===== config.mk =====
export PLATFORM = asap7
export DESIGN_NAME = periph_arbiter_flat
export DESIGN_NICKNAME = d
export VERILOG_FILES = /design/src/rtl/periph_arbiter_if.sv /design/src/rtl/periph_arbiter.sv /design/src/flat_wrapper.sv
export SDC_FILE = /design/constraint.sdc
export NUM_CORES = 1
export LEC_CHECK = 0
export BUFFER_PORTS_ARGS = -buffer_cell BUFx2_ASAP7_75t_R
export CAP_MARGIN = 20
export CORE_MARGIN = 0.75
export CORE_UTILIZATION = 49
export CORNER = TC
export DETAILED_ROUTE_END_ITERATION = 8
export PLACE_DENSITY = 0.89
export SLEW_MARGIN = 20
export SYNTH_ARGS = -nofsm -noshare
export SYNTH_HDL_FRONTEND = slang
export SYNTH_SLANG_ARGS = --single-unit
export TNS_END_PERCENT = 20

===== constraint.sdc =====
# times in ps, capacitances in fF
create_clock -name clk -period 290 [get_ports clk]
set_clock_uncertainty 15 [all_clocks]
set_input_delay 29 -clock clk [delete_from_list [all_inputs] [get_ports clk]]
set_output_delay 29 -clock clk [all_outputs]
set_load 2 [all_outputs]

===== src/rtl/periph_arbiter_if.sv =====
// periph_arbiter_if: two request ports and one peripheral port.
// slave = arbiter view; master = requesters plus peripheral.
interface periph_arbiter_if;
  // master 0: CPU data path
  logic        m0_req;
  logic        m0_we;
  logic [31:0] m0_addr;
  logic [31:0] m0_wdata;
  logic [2:0]  m0_op;
  logic        m0_gnt;
  logic        m0_ack;
  logic [31:0] m0_rdata;

  // master 1: loader / DMA
  logic        m1_req;
  logic        m1_we;
  logic [31:0] m1_addr;
  logic [31:0] m1_wdata;
  logic [2:0]  m1_op;
  logic        m1_lock;
  logic        m1_gnt;
  logic        m1_ack;
  logic [31:0] m1_rdata;

  // peripheral data-memory / GPIO port
  logic        dm_w;
  logic        dm_r;
  logic [31:0] addr;
  logic [31:0] wdata;
  logic [2:0]  dm_op;
  logic [31:0] rdata;

  modport slave (
    input  m0_req, m0_we, m0_addr,
    input  m0_wdata, m0_op,
    output m0_gnt, m0_ack, m0_rdata,
    input  m1_req, m1_we, m1_addr,
    input  m1_wdata, m1_op, m1_lock,
    output m1_gnt, m1_ack, m1_rdata,
    output dm_w, dm_r, addr,
    output wdata, dm_op,
    input  rdata
  );

  modport master (
    output m0_req, m0_we, m0_addr,
    output m0_wdata, m0_op,
    input  m0_gnt, m0_ack, m0_rdata,
    output m1_req, m1_we, m1_addr,
    output m1_wdata, m1_op, m1_lock,
    input  m1_gnt, m1_ack, m1_rdata,
    input  dm_w, dm_r, addr,
    input  wdata, dm_op,
    output rdata
  );
endinterface


===== src/rtl/periph_arbiter.sv =====
// periph_arbiter: round-robin 2-master arbiter for the
// peripheral dm port. IDLE/ACCESS/RESP, gnt->ack 2 cycles.
//
// Ports:
//   clk  - system clock, rising edge
//   rst  - synchronous reset, active low
//   bus  - periph_arbiter_if.slave: m0/m1 req, we, addr,
//          wdata, op, gnt, ack, rdata; m1_lock; slave
//          dm_w, dm_r, addr, wdata, dm_op, rdata
// Parameter:
//   LOCK_MAX - max consecutive locked m1 grants
// Build option:
//   ARB_LOCK_EN - enables the bounded m1 bus lock;
//   undefined gives pure round-robin, m1_lock ignored.
module periph_arbiter #(
  parameter int unsigned LOCK_MAX = 8
) (
  input logic             clk,
  input logic             rst,
  periph_arbiter_if.slave bus
);

  localparam logic [1:0] IDLE   = 2'd0;
  localparam logic [1:0] ACCESS = 2'd1;
  localparam logic [1:0] RESP   = 2'd2;

  logic [1:0]  state;
  logic        last;
  logic        owner;
  logic        we_q;
  logic        dm_w_q;
  logic        dm_r_q;
  logic [31:0] addr_q;
  logic [31:0] wdata_q;
  logic [2:0]  op_q;
  logic        ack0_q;
  logic        ack1_q;
  logic [31:0] rdata0_q;
  logic [31:0] rdata1_q;

  logic        arb_en;
  logic        tie0;
  logic        pick0;
  logic        pick1;
  logic        win0;
  logic        win1;
  logic        win;
  logic        sel_we;
  logic [31:0] sel_addr;
  logic [31:0] sel_wdata;
  logic [2:0]  sel_op;

  // Arbitration runs in IDLE and RESP only; nothing
  // is outstanding there, so req alone means eligible.
  // rst gates the combinational grant during reset.
  assign arb_en = rst &&
                  ((state == IDLE) || (state == RESP));

`ifdef ARB_LOCK_EN
  localparam int unsigned CW = $clog2(LOCK_MAX + 1);
  localparam logic [CW-1:0] LOCK_LIM = CW'(LOCK_MAX);

  logic [CW-1:0] lock_cnt;
  logic          lock_on;
  logic          lock_exp;

  // A nonzero count means the last m1 grant was locked
  // and m0 has not been served since.
  assign lock_on  = (lock_cnt != '0);
  assign lock_exp = (lock_cnt >= LOCK_LIM);
  assign tie0     = lock_on ? lock_exp : last;

  always_ff @(posedge clk) begin
    if (!rst) begin
      lock_cnt <= '0;
    end else if (win0) begin
      lock_cnt <= '0;
    end else if (win1) begin
      if (!bus.m1_lock) begin
        lock_cnt <= '0;
      end else if (!lock_exp) begin
        lock_cnt <= lock_cnt + CW'(1);
      end
    end
  end
`else
  // last = 1 means m1 was served last: m0 wins a tie
  assign tie0 = last;
`endif

  always_comb begin
    pick0 = 1'b0;
    pick1 = 1'b0;
    unique case (1'b1)
      (bus.m0_req && !bus.m1_req): pick0 = 1'b1;
      (!bus.m0_req && bus.m1_req): pick1 = 1'b1;
      (bus.m0_req && bus.m1_req): begin
        pick0 = tie0;
        pick1 = !tie0;
      end
      default: ;
    endcase
  end

  assign win0 = arb_en && pick0;
  assign win1 = arb_en && pick1;
  assign win  = win0 || win1;

  assign sel_we    = win1 ? bus.m1_we    : bus.m0_we;
  assign sel_addr  = win1 ? bus.m1_addr  : bus.m0_addr;
  assign sel_wdata = win1 ? bus.m1_wdata : bus.m0_wdata;
  assign sel_op    = win1 ? bus.m1_op    : bus.m0_op;

  always_ff @(posedge clk) begin
    if (!rst) begin
      state    <= IDLE;
      last     <= 1'b1;
      owner    <= 1'b0;
      we_q     <= 1'b0;
      dm_w_q   <= 1'b0;
      dm_r_q   <= 1'b0;
      addr_q   <= '0;
      wdata_q  <= '0;
      op_q     <= '0;
      ack0_q   <= 1'b0;
      ack1_q   <= 1'b0;
      rdata0_q <= '0;
      rdata1_q <= '0;
    end else begin
      dm_w_q <= 1'b0;
      dm_r_q <= 1'b0;
      ack0_q <= 1'b0;
      ack1_q <= 1'b0;
      unique case (state)
        IDLE, RESP: begin
          if (win) begin
            state   <= ACCESS;
            owner   <= win1;
            last    <= win1;
            we_q    <= sel_we;
            addr_q  <= sel_addr;
            wdata_q <= sel_wdata;
            op_q    <= sel_op;
            dm_w_q  <= sel_we;
            dm_r_q  <= !sel_we;
          end else begin
            state <= IDLE;
          end
        end
        ACCESS: begin
          // slave rdata settles within ACCESS
          state  <= RESP;
          ack0_q <= !owner;
          ack1_q <= owner;
          if (!we_q && !owner) rdata0_q <= bus.rdata;
          if (!we_q && owner)  rdata1_q <= bus.rdata;
        end
        default: state <= IDLE;
      endcase
    end
  end

  assign bus.m0_gnt   = win0;
  assign bus.m1_gnt   = win1;
  assign bus.m0_ack   = ack0_q;
  assign bus.m1_ack   = ack1_q;
  assign bus.m0_rdata = rdata0_q;
  assign bus.m1_rdata = rdata1_q;
  assign bus.dm_w     = dm_w_q;
  assign bus.dm_r     = dm_r_q;
  assign bus.addr     = addr_q;
  assign bus.wdata    = wdata_q;
  assign bus.dm_op    = op_q;

endmodule


===== src/flat_wrapper.sv =====
// flat-port wrapper written by rule: the top's interface ports become plain ports
module periph_arbiter_flat 
#(
  parameter int unsigned LOCK_MAX = 8
)
  (clk, rst, bus_m0_req, bus_m0_we, bus_m0_addr, bus_m0_wdata, bus_m0_op, bus_m0_gnt, bus_m0_ack, bus_m0_rdata, bus_m1_req, bus_m1_we, bus_m1_addr, bus_m1_wdata, bus_m1_op, bus_m1_lock, bus_m1_gnt, bus_m1_ack, bus_m1_rdata, bus_dm_w, bus_dm_r, bus_addr, bus_wdata, bus_dm_op, bus_rdata);
  periph_arbiter_if bus_i ();
  input logic clk;
  input logic rst;
  input wire logic [$bits(bus_i.m0_req)-1:0] bus_m0_req;
  input wire logic [$bits(bus_i.m0_we)-1:0] bus_m0_we;
  input wire logic [$bits(bus_i.m0_addr)-1:0] bus_m0_addr;
  input wire logic [$bits(bus_i.m0_wdata)-1:0] bus_m0_wdata;
  input wire logic [$bits(bus_i.m0_op)-1:0] bus_m0_op;
  output wire logic [$bits(bus_i.m0_gnt)-1:0] bus_m0_gnt;
  output wire logic [$bits(bus_i.m0_ack)-1:0] bus_m0_ack;
  output wire logic [$bits(bus_i.m0_rdata)-1:0] bus_m0_rdata;
  input wire logic [$bits(bus_i.m1_req)-1:0] bus_m1_req;
  input wire logic [$bits(bus_i.m1_we)-1:0] bus_m1_we;
  input wire logic [$bits(bus_i.m1_addr)-1:0] bus_m1_addr;
  input wire logic [$bits(bus_i.m1_wdata)-1:0] bus_m1_wdata;
  input wire logic [$bits(bus_i.m1_op)-1:0] bus_m1_op;
  input wire logic [$bits(bus_i.m1_lock)-1:0] bus_m1_lock;
  output wire logic [$bits(bus_i.m1_gnt)-1:0] bus_m1_gnt;
  output wire logic [$bits(bus_i.m1_ack)-1:0] bus_m1_ack;
  output wire logic [$bits(bus_i.m1_rdata)-1:0] bus_m1_rdata;
  output wire logic [$bits(bus_i.dm_w)-1:0] bus_dm_w;
  output wire logic [$bits(bus_i.dm_r)-1:0] bus_dm_r;
  output wire logic [$bits(bus_i.addr)-1:0] bus_addr;
  output wire logic [$bits(bus_i.wdata)-1:0] bus_wdata;
  output wire logic [$bits(bus_i.dm_op)-1:0] bus_dm_op;
  input wire logic [$bits(bus_i.rdata)-1:0] bus_rdata;
  assign bus_i.m0_req = bus_m0_req;
  assign bus_i.m0_we = bus_m0_we;
  assign bus_i.m0_addr = bus_m0_addr;
  assign bus_i.m0_wdata = bus_m0_wdata;
  assign bus_i.m0_op = bus_m0_op;
  assign bus_m0_gnt = bus_i.m0_gnt;
  assign bus_m0_ack = bus_i.m0_ack;
  assign bus_m0_rdata = bus_i.m0_rdata;
  assign bus_i.m1_req = bus_m1_req;
  assign bus_i.m1_we = bus_m1_we;
  assign bus_i.m1_addr = bus_m1_addr;
  assign bus_i.m1_wdata = bus_m1_wdata;
  assign bus_i.m1_op = bus_m1_op;
  assign bus_i.m1_lock = bus_m1_lock;
  assign bus_m1_gnt = bus_i.m1_gnt;
  assign bus_m1_ack = bus_i.m1_ack;
  assign bus_m1_rdata = bus_i.m1_rdata;
  assign bus_dm_w = bus_i.dm_w;
  assign bus_dm_r = bus_i.dm_r;
  assign bus_addr = bus_i.addr;
  assign bus_wdata = bus_i.wdata;
  assign bus_dm_op = bus_i.dm_op;
  assign bus_i.rdata = bus_rdata;
  periph_arbiter #(.LOCK_MAX(LOCK_MAX)) u_core (.clk(clk), .rst(rst), .bus(bus_i));
endmodule

==> impl_metrics.toml, run 1 <==
[outcome]
outcome = "finished, violations left"
violations = "setup timing"

[synthesis]
yosysSeqAreaShare_pct = 44.56
synth_warnings = 1
synth_area_per_cell_um2 = 0.1305
synth_nets = 875
ys_seq_elements = 140
yosysTopAreaCellShare_pct = 44.56
synth.cell_area_um2 = 91.61
ys_top_cells_by_area = "DFFHQNx1 45%, OA211x2 17%, AO221x1 9.4%"
netlist-cell-type-count = 20
syn-instance-count = 702
synth_top_area_cell = "DFFHQNx1"

[die]
start_util_pct = 49.67
die_y_um = 15.17
ios = 310
dieArea_um2 = 230.2
core_area_um2 = 184.4
rows = 50
fp.dieW_um = 15.17

[clock_network]
cts_tree = "built"
clk_pin_slew_ps = 16
clockBufferDepth = 2
cts_root_buf = "BUFx4"
insertion_delay_ps = 83
cts_made_buffers = 17
numClockSinks = 140
cts.htree.levels = 4

[drt]
vias_per_cell = 6.995
num_vias = 10680
first_iter_violations = 382
drcViolationCount = 0
drt-wirelength-per-cell_um = 2.259
wl_m4_um = 562
postRouteAntennaNets = 0
route.m3.wl_um = 1772
routed_wl_um = 3449
wl_m2_um = 927
drt-pass1-iter-count = 5

[placement]
place_area_um2 = 113.8
dpl.hpwl_um = 1599
port_buffers = 308
routabilityCongestion = 0.5588

[sta]
setup_violations = 21
final.setup.tns_ps = -30.32
finalCritPeriodShare_pct = 101.1
hold_viol = 0
tightestPinTransition_ps = 253.0
grt_setup_unrepaired = "yes"
finalWorstSetupSlack_ps = -3.244
fmax_mhz = 3410
slew-limit-headroom_pct = 20.92
report.final.slew_viol_count = 0
finalCriticalPeriod_ps = 293.2

[cells_and_area]
layout-drive-gt1-share_pct = 70.71
final_cell_mix = "731 x BUFx2, 142 x INVx1, 139 x DFFHQNx1"
final_common_cell = "BUFx2"
nNetsFinal = 1587
area_growth_pct = 66.23
utilization_pct = 82.56
final_area_um2 = 152.3
nFillCells = 573
diodes = 0

[grt]
grtUsagem3_pct = 29.36
use_m2_pct = 28.88
grt_use_total_pct = 14.26
grt_max_degree = 142
grt-ovfl-total = 0
grt_pass1_vias = 8663
busiest_layer = "M3"
grt_pass1_wl_um = 4172
m4_usage_pct = 6.582

[worst_setup_path]
cp.arrival_ps = 354
cp_cell_sequence = "NAND3x2, BUFx3, BUFx4, AND2x2, AO221x2, OA211x2"
slowest_delay_ps = 76
crit_slowest_cell = "DFFHQNx2"
crit_required_ps = 351
end_kind = "flop"
crit_path_start_kind = "flop"
crit_fanout = 23
cpLargestDelayFamily = "flip-flops"
critPathBufInv = 2
path_class = "reg -> reg"

[power]
power_density_nw_per_um2 = 11410
max-vdd-ir-drop_mv = 5.478
p_leak_uw = 0.1467

[job]
drv_cap = 0

[min_path]
hp-class = "in -> reg"
-- registers in the layout, indices dropped and copies added, names as in the netlist --
register and cells:
u_core.bus.m0_ack 1, u_core.bus.dm_w 1, u_core.we_q 1, u_core.bus.dm_r 1, u_core.bus.m1_rdata 32, u_core.state 2
u_core.bus.dm_op 3, u_core.last 1, u_core.bus.m1_ack 1, u_core.owner 1, u_core.bus.addr 32, u_core.bus.wdata 32
u_core.bus.m0_rdata 32
-- metal layers --
layer | up-vias | part of all wire, %
M1 | 3816 | -
M2 | 5240 | 27
M3 | 1375 | 51
M4 | 251 | 16
M5 | 0 | 5.4
M6 | 0 | 0
M7 | - | 0
-- worst register-to-register path: stages (launching register included) --
cell,delay [ps]
DFFHQNx2,76
NAND3x2,22
BUFx3,25
BUFx4,42
AND2x2,34
AO221x2,35
OA211x2,36
-- kinds of logic (layout without fill, tap and decap cells) --
logic type             Yosys count  in the layout  synth area share [%]
buffers and inverters          208            933                 12.59
and+or+nand+nor                147            147                 14.20
DFF                            140            140                 44.56
AOI/OAI and AO/OA              207            207                 28.65
-- cell type report --
cell class / instances / area (um^2) / share of cell area [%]
clock buffer: 23 / 5.030 / 3.303
clock inverter: 9 / 1.021 / 0.6702
inverter: 143 / 6.269 / 4.117
multi-input combinational: 354 / 39.44 / 25.90
sequential: 140 / 40.84 / 26.82
tap: 100 / 2.916 / 1.915
timing repair buffer: 758 / 56.76 / 37.27
-- power by group --
part | internal (uW) | switching (uW) | leakage [uW] | total (uW)
Combinational | 251 | 190 | 0.107 | 440
Sequential | 639 | 25.1 | 0.0313 | 664
Clock | 381 | 253 | 0.00858 | 633
-- stage by stage --
stage / hold slack [ps] / total power, uW / cells / setup WS, ps
final: 3.372 / 1738 / 1527 / -3.244
after global routing: 1.156 / 1766 / 1527 / -7.290
after CTS: -37.13 / 1661 / 1324 / -0.1822
after detailed placement: 39.27 / 989.9 / 1062 / 16.15
after global placement: 39.01 / 985.4 / 1062 / 19.66
after floorplan: 22.20 / 891.2 / 702 / 38.97
-- what timing repair did --
action | CTS | global route
endpoints found under the hold margin | 136 | 104
gates resized for setup | 10 | 7
gates cloned | 2 | 0
hold buffers | 221 | 203
setup buffers | 7 | 0
pin swaps | 3 | 2
endpoints found under the setup margin | 2 | 52
-- synthesized netlist by cell type (all sizes together) --
master and number:
AO221 67, AOI211 1, NAND3 1, INV 143, AO21 3, AND3 3, OR4 2, OR2 1
AND2 68, AO211 1, OA21 4, BUF 65, NOR2 3, AND4 1, NAND2 68, DFFHQN 140
OA211 131
-- path summary, 6_finish.rpt --
kind / startpoint / endpoint / slack (ps) / depth (start not counted)
max: u_core.state[0] / u_core.bus.wdata[3] / -3 / 6
min: bus_m0_addr[14] / u_core.bus.addr[14] / 3 / 4
max reg2reg: u_core.state[0] / u_core.bus.wdata[3] / -3 / 6
min reg2reg: u_core.state[1] / u_core.state[1] / 44 / 1
No activity file was read; power rests on OpenSTA's default activity.
==> run 2: changes to the inputs <==
--- a/config.mk
+++ b/config.mk
@@ -11,7 +11,7 @@
 export CORE_UTILIZATION = 49
 export CORNER = TC
 export DETAILED_ROUTE_END_ITERATION = 8
-export PLACE_DENSITY = 0.89
+export PLACE_DENSITY_LB_ADDON = 0.08
 export SLEW_MARGIN = 20
 export SYNTH_ARGS = -nofsm -noshare
 export SYNTH_HDL_FRONTEND = slang
==> impl_metrics.toml, run 2 (synthesis gave the netlist of run 1 again) <==
[outcome]
outcome = "finished, violations left"
violations = "setup timing"

[drt]
drt-wirelength-per-cell_um = 1.921
drt-pass1-iter-count = 4
first_iter_violations = 354
postRouteAntennaNets = 0
routed_wl_um = 2905
vias_per_cell = 6.570
num_vias = 9934
drcViolationCount = 0

[power]
p_leak_uw = 0.1464
max-vdd-ir-drop_mv = 4.529
intPower_uw = 1285
comb_power_share_pct = 24.9
power_frac_clock_pct = 36.6
power_density_nw_per_um2 = 11370
pwr-share-seq_pct = 38.5
total_power_uw = 1720
sw_frac_of_total_pct = 25.24
p_sw_uw = 434.0

[worst_setup_path]
cp.arrival_ps = 353
cp_cell_sequence = "BUFx3, OR4x2, BUFx12f, NAND2x1, OA211x2, BUFx2"
critPathBufInv = 3
path_class = "reg -> reg"
crit_slowest_cell = "DFFHQNx2"
crit_required_ps = 345
cpLargestDelayFamily = "simple AND/OR/NAND/NOR gates"
slowest_delay_ps = 72
crit_path_start_kind = "flop"
end_kind = "flop"
crit_fanout = 45

[sta]
tightestPinTransition_ps = 313.6
final.setup.tns_ps = -154.2
finalCriticalPeriod_ps = 298.5
setup_violations = 64
finalCritPeriodShare_pct = 102.9
slew-limit-headroom_pct = 2.002
hold_viol = 0
grt_setup_unrepaired = "yes"
fmax_mhz = 3350
report.final.slew_viol_count = 0
finalWorstSetupSlack_ps = -8.481

[die]
core_area_um2 = 184.4
rows = 50
dieArea_um2 = 230.2
start_util_pct = 49.67
ios = 310
fp.dieW_um = 15.17
die_y_um = 15.17

[clock_network]
clk_pin_slew_ps = 15
cts_tree = "built"
cts_made_buffers = 17
numClockSinks = 140
clockBufferDepth = 2
cts.htree.levels = 4
insertion_delay_ps = 82
cts_root_buf = "BUFx4"

[placement]
routabilityCongestion = 0.5770
port_buffers = 308
dpl.hpwl_um = 1612
place_area_um2 = 113.6

[cells_and_area]
utilization_pct = 82.03
area_growth_pct = 65.16
final_cell_mix = "717 x BUFx2, 142 x INVx1, 139 x DFFHQNx1"
diodes = 0
final_area_um2 = 151.3
layout-drive-gt1-share_pct = 70.47
final_common_cell = "BUFx2"
nNetsFinal = 1573

[grt]
grt_pass1_vias = 8770
grt_pass1_wl_um = 3902
grt_max_degree = 148
grt_use_total_pct = 12.95
grt-ovfl-total = 0

[job]
drv_cap = 0

[min_path]
hp-class = "in -> reg"
-- run 2: changes by cell type in the layout (fill, tap and decap cells not counted), sizes merged --
cell,before,now
CKINVDC,1,0
INV,151,149
BUF,781,769
-- run 2: final timing paths --
check	startpoint	endpoint	slack [ps]	cells past startpoint
max	u_core.state[0]	u_core.bus.m0_rdata[3]	-8	6
min	bus_m0_we	u_core.bus.dm_w	3	5
max reg2reg	u_core.state[0]	u_core.bus.m0_rdata[3]	-8	6
min reg2reg	u_core.state[1]	u_core.state[1]	45	1
-- run 2: timing repair --
action	4_1_cts	5_1_grt
hold endpoints to repair	136	94
gates cloned	1	1
pin swaps	2	1
gates resized for setup	10	12
endpoints found under the setup margin	2	81
hold buffers	222	189
setup buffers	6	1
-- run 2: final cells by class --
cell class | instances | area, um^2
Inverter | 143 | 6.269
Fill cell | 778 | 33.14
Clock buffer | 25 | 5.395
Tap cell | 100 | 2.916
Clock inverter | 6 | 0.4666
Sequential cell | 140 | 40.84
Timing Repair Buffer | 744 | 55.91
Multi-Input combinational cell | 354 | 39.50
-- run 2: through the flow --
stage	std cells	hold WS [ps]	worst slack, ps
final	1512	2.927	-8.481
after global routing	1512	0.6580	-11.14
after CTS	1321	-37.06	-2.827
after detailed placement	1061	40.94	3.088
after global placement	1061	39.10	24.96
after floorplan	702	22.20	38.97
-- run 2: per-layer routing --
layer  wire length [um]  global-route usage, %
M2                  872                  25.81
M3                 1486                  25.96
M4                  367                  5.456
M5                  173                  6.372
M6                    1                      0
M7                    4                      0
-- run 2: tightest hold or removal path: stages --
cell    delay (ps)
BUFx2           15
BUFx2           20
AND3x1          15
AO21x1          17
BUFx2           17
-- run 2: power by group through the flow --
stage                     Sequential [uW]  Combinational, uW  Clock [uW]
final                                 661                428         630
after CTS                             661                371         632
after detailed placement              679                312           0
after global routing                  663                445         649
after global placement                678                307           0
after floorplan                       675                216           0
==> run 3: changes to the inputs <==
--- a/config.mk
+++ b/config.mk
@@ -12,6 +12,7 @@
 export CORNER = TC
 export DETAILED_ROUTE_END_ITERATION = 8
 export PLACE_DENSITY_LB_ADDON = 0.08
+export SKIP_LAST_GASP = 1
 export SLEW_MARGIN = 20
 export SYNTH_ARGS = -nofsm -noshare
 export SYNTH_HDL_FRONTEND = slang
==> impl_metrics.toml, run 3 (synthesis gave the netlist of run 1 again) <==
[placement]
place_ws_ps = 3.088
dpl.hpwl_um = 1612
port_buffers = 308
place_area_um2 = 113.6
routabilityCongestion = 0.5770
placed_cells_incl_taps = 1061

[worst_setup_path]
crit_start = "u_core.state[0]"
reg2reg_from = "u_core.state[0]"
path_class = "reg -> reg"
r2r_slack_ps = -10
end_kind = "flop"
r2r-end = "u_core.bus.addr[29]"
cp.arrival_ps = 360
crit_required_ps = 349
crit_fanout = 22
crit_path_start_kind = "flop"
rr_worst_depth = 6

[sta]
finalCritPeriodShare_pct = 103.6
tightestPinTransition_ps = 241.4
hold_viol = 0
finalWorstSetupSlack_ps = -10.32
report.final.slew_viol_count = 0
slew-limit-headroom_pct = 24.55
finalCriticalPeriod_ps = 300.3
grt_setup_unrepaired = "yes"
hold_slack_ps = 3.397
fmax_mhz = 3330
setup_violations = 60

[clock_network]
insertion_delay_ps = 82
clockBufferDepth = 2
cts.htree.levels = 4
cts_tree = "built"
numClockSinks = 140
cts_made_buffers = 17
cts_root_buf = "BUFx4"
clk_pin_slew_ps = 15

[cells_and_area]
nFillCells = 798
area_growth_pct = 64.33
final_common_cell = "BUFx2"
diodes = 0
utilization_pct = 81.62
final_area_um2 = 150.5
nNetsFinal = 1568
layout-drive-gt1-share_pct = 70.29
final_cells = 1507
final_cell_mix = "713 x BUFx2, 142 x INVx1, 139 x DFFHQNx1"

[drt]
drcViolationCount = 0
vias_per_cell = 6.638
first_iter_violations = 369
num_vias = 10000
drt-wirelength-per-cell_um = 1.933
drt-pass1-iter-count = 8
routed_wl_um = 2913
postRouteAntennaNets = 0

[min_path]
worstHoldPathCells = 5
hp-class = "in -> reg"
hold_end = "u_core.bus.dm_w"
hp-start = "bus_m0_we"

[die]
core_area_um2 = 184.4
rows = 50
dieArea_um2 = 230.2
fp.dieW_um = 15.17
ios = 310
start_util_pct = 49.67
die_y_um = 15.17

[grt]
grt_use_total_pct = 12.95
grt_max_degree = 148
grtUsagem3_pct = 25.96
grt-ovfl-total = 0
m4_usage_pct = 5.456
busiest_layer = "M3"
grt_pass1_vias = 8770
grt_pass1_wl_um = 3902
use_m2_pct = 25.81

[power]
p_sw_uw = 433.3
power_frac_clock_pct = 36.7
max-vdd-ir-drop_mv = 4.530
intPower_uw = 1283
sw_frac_of_total_pct = 25.24
comb_power_share_pct = 24.8
p_leak_uw = 0.1448
power_density_nw_per_um2 = 11400
pwr-share-seq_pct = 38.5

[outcome]
outcome = "finished, violations left"
violations = "setup timing"

[job]
drv_cap = 0
run 3: metal layers:
| layer | share of wire (%) | wire length (um) |
|---|---|---|
| M4 | 13 | 374 |
| M3 | 51 | 1494 |
| M7 | 0.069 | 2 |
| M2 | 29 | 856 |
| M6 | 0.034 | 1 |
| M5 | 6.3 | 184 |
run 3: what timing repair did:
action	4_1_cts	5_1_grt
gates resized for setup	8	5
setup buffers	6	1
endpoints found under the setup margin	2	81
hold buffers	222	184
endpoints found under the hold margin	136	94
cloned	1	1
pin swaps	2	0
run 3: worst max-delay path by stage:
stage                              endpoint  cells past startpoint
floorplan           u_core.bus.m1_rdata[10]                      6
global placement        u_core.bus.wdata[8]                      4
detailed placement      u_core.bus.wdata[4]                      5
CTS                              bus_m1_gnt                      5
global route            u_core.bus.addr[29]                      6
finish                  u_core.bus.addr[29]                      6
run 3: metrics by stage:
stage / total power, uW / TNS [ps]
final: 1717 / -136.7
after global routing: 1754 / -489.1
after CTS: 1664 / -12.99
after detailed placement: 990.3 / 0
after global placement: 985.3 / 0
after floorplan: 891.2 / 0
run 3: critical path, stage by stage (launching register included):
cell,delay [ps]
DFFHQNx2,72
BUFx6f,27
BUFx3,18
OA211x2,48
BUFx6f,32
AO221x1,38
OA211x2,40
run 3: final cells by class:
type / count / area, um^2 / area share [%]
Inverter: 143 / 6.269 / 4.165
Sequential cell: 140 / 40.84 / 27.13
Multi-Input combinational cell: 354 / 39.44 / 26.20
Timing Repair Buffer: 739 / 55.21 / 36.68
Clock inverter: 6 / 0.4666 / 0.3099
Clock buffer: 25 / 5.395 / 3.584
Tap cell: 100 / 2.916 / 1.937
run 3: power groups by stage:
stage / combinational, uW / sequential [uW] / clock, uW
floorplan: 216 / 675 / 0
global placement: 307 / 678 / 0
detailed placement: 312 / 679 / 0
CTS: 371 / 661 / 632
global route: 442 / 663 / 649
finish: 425 / 661 / 630
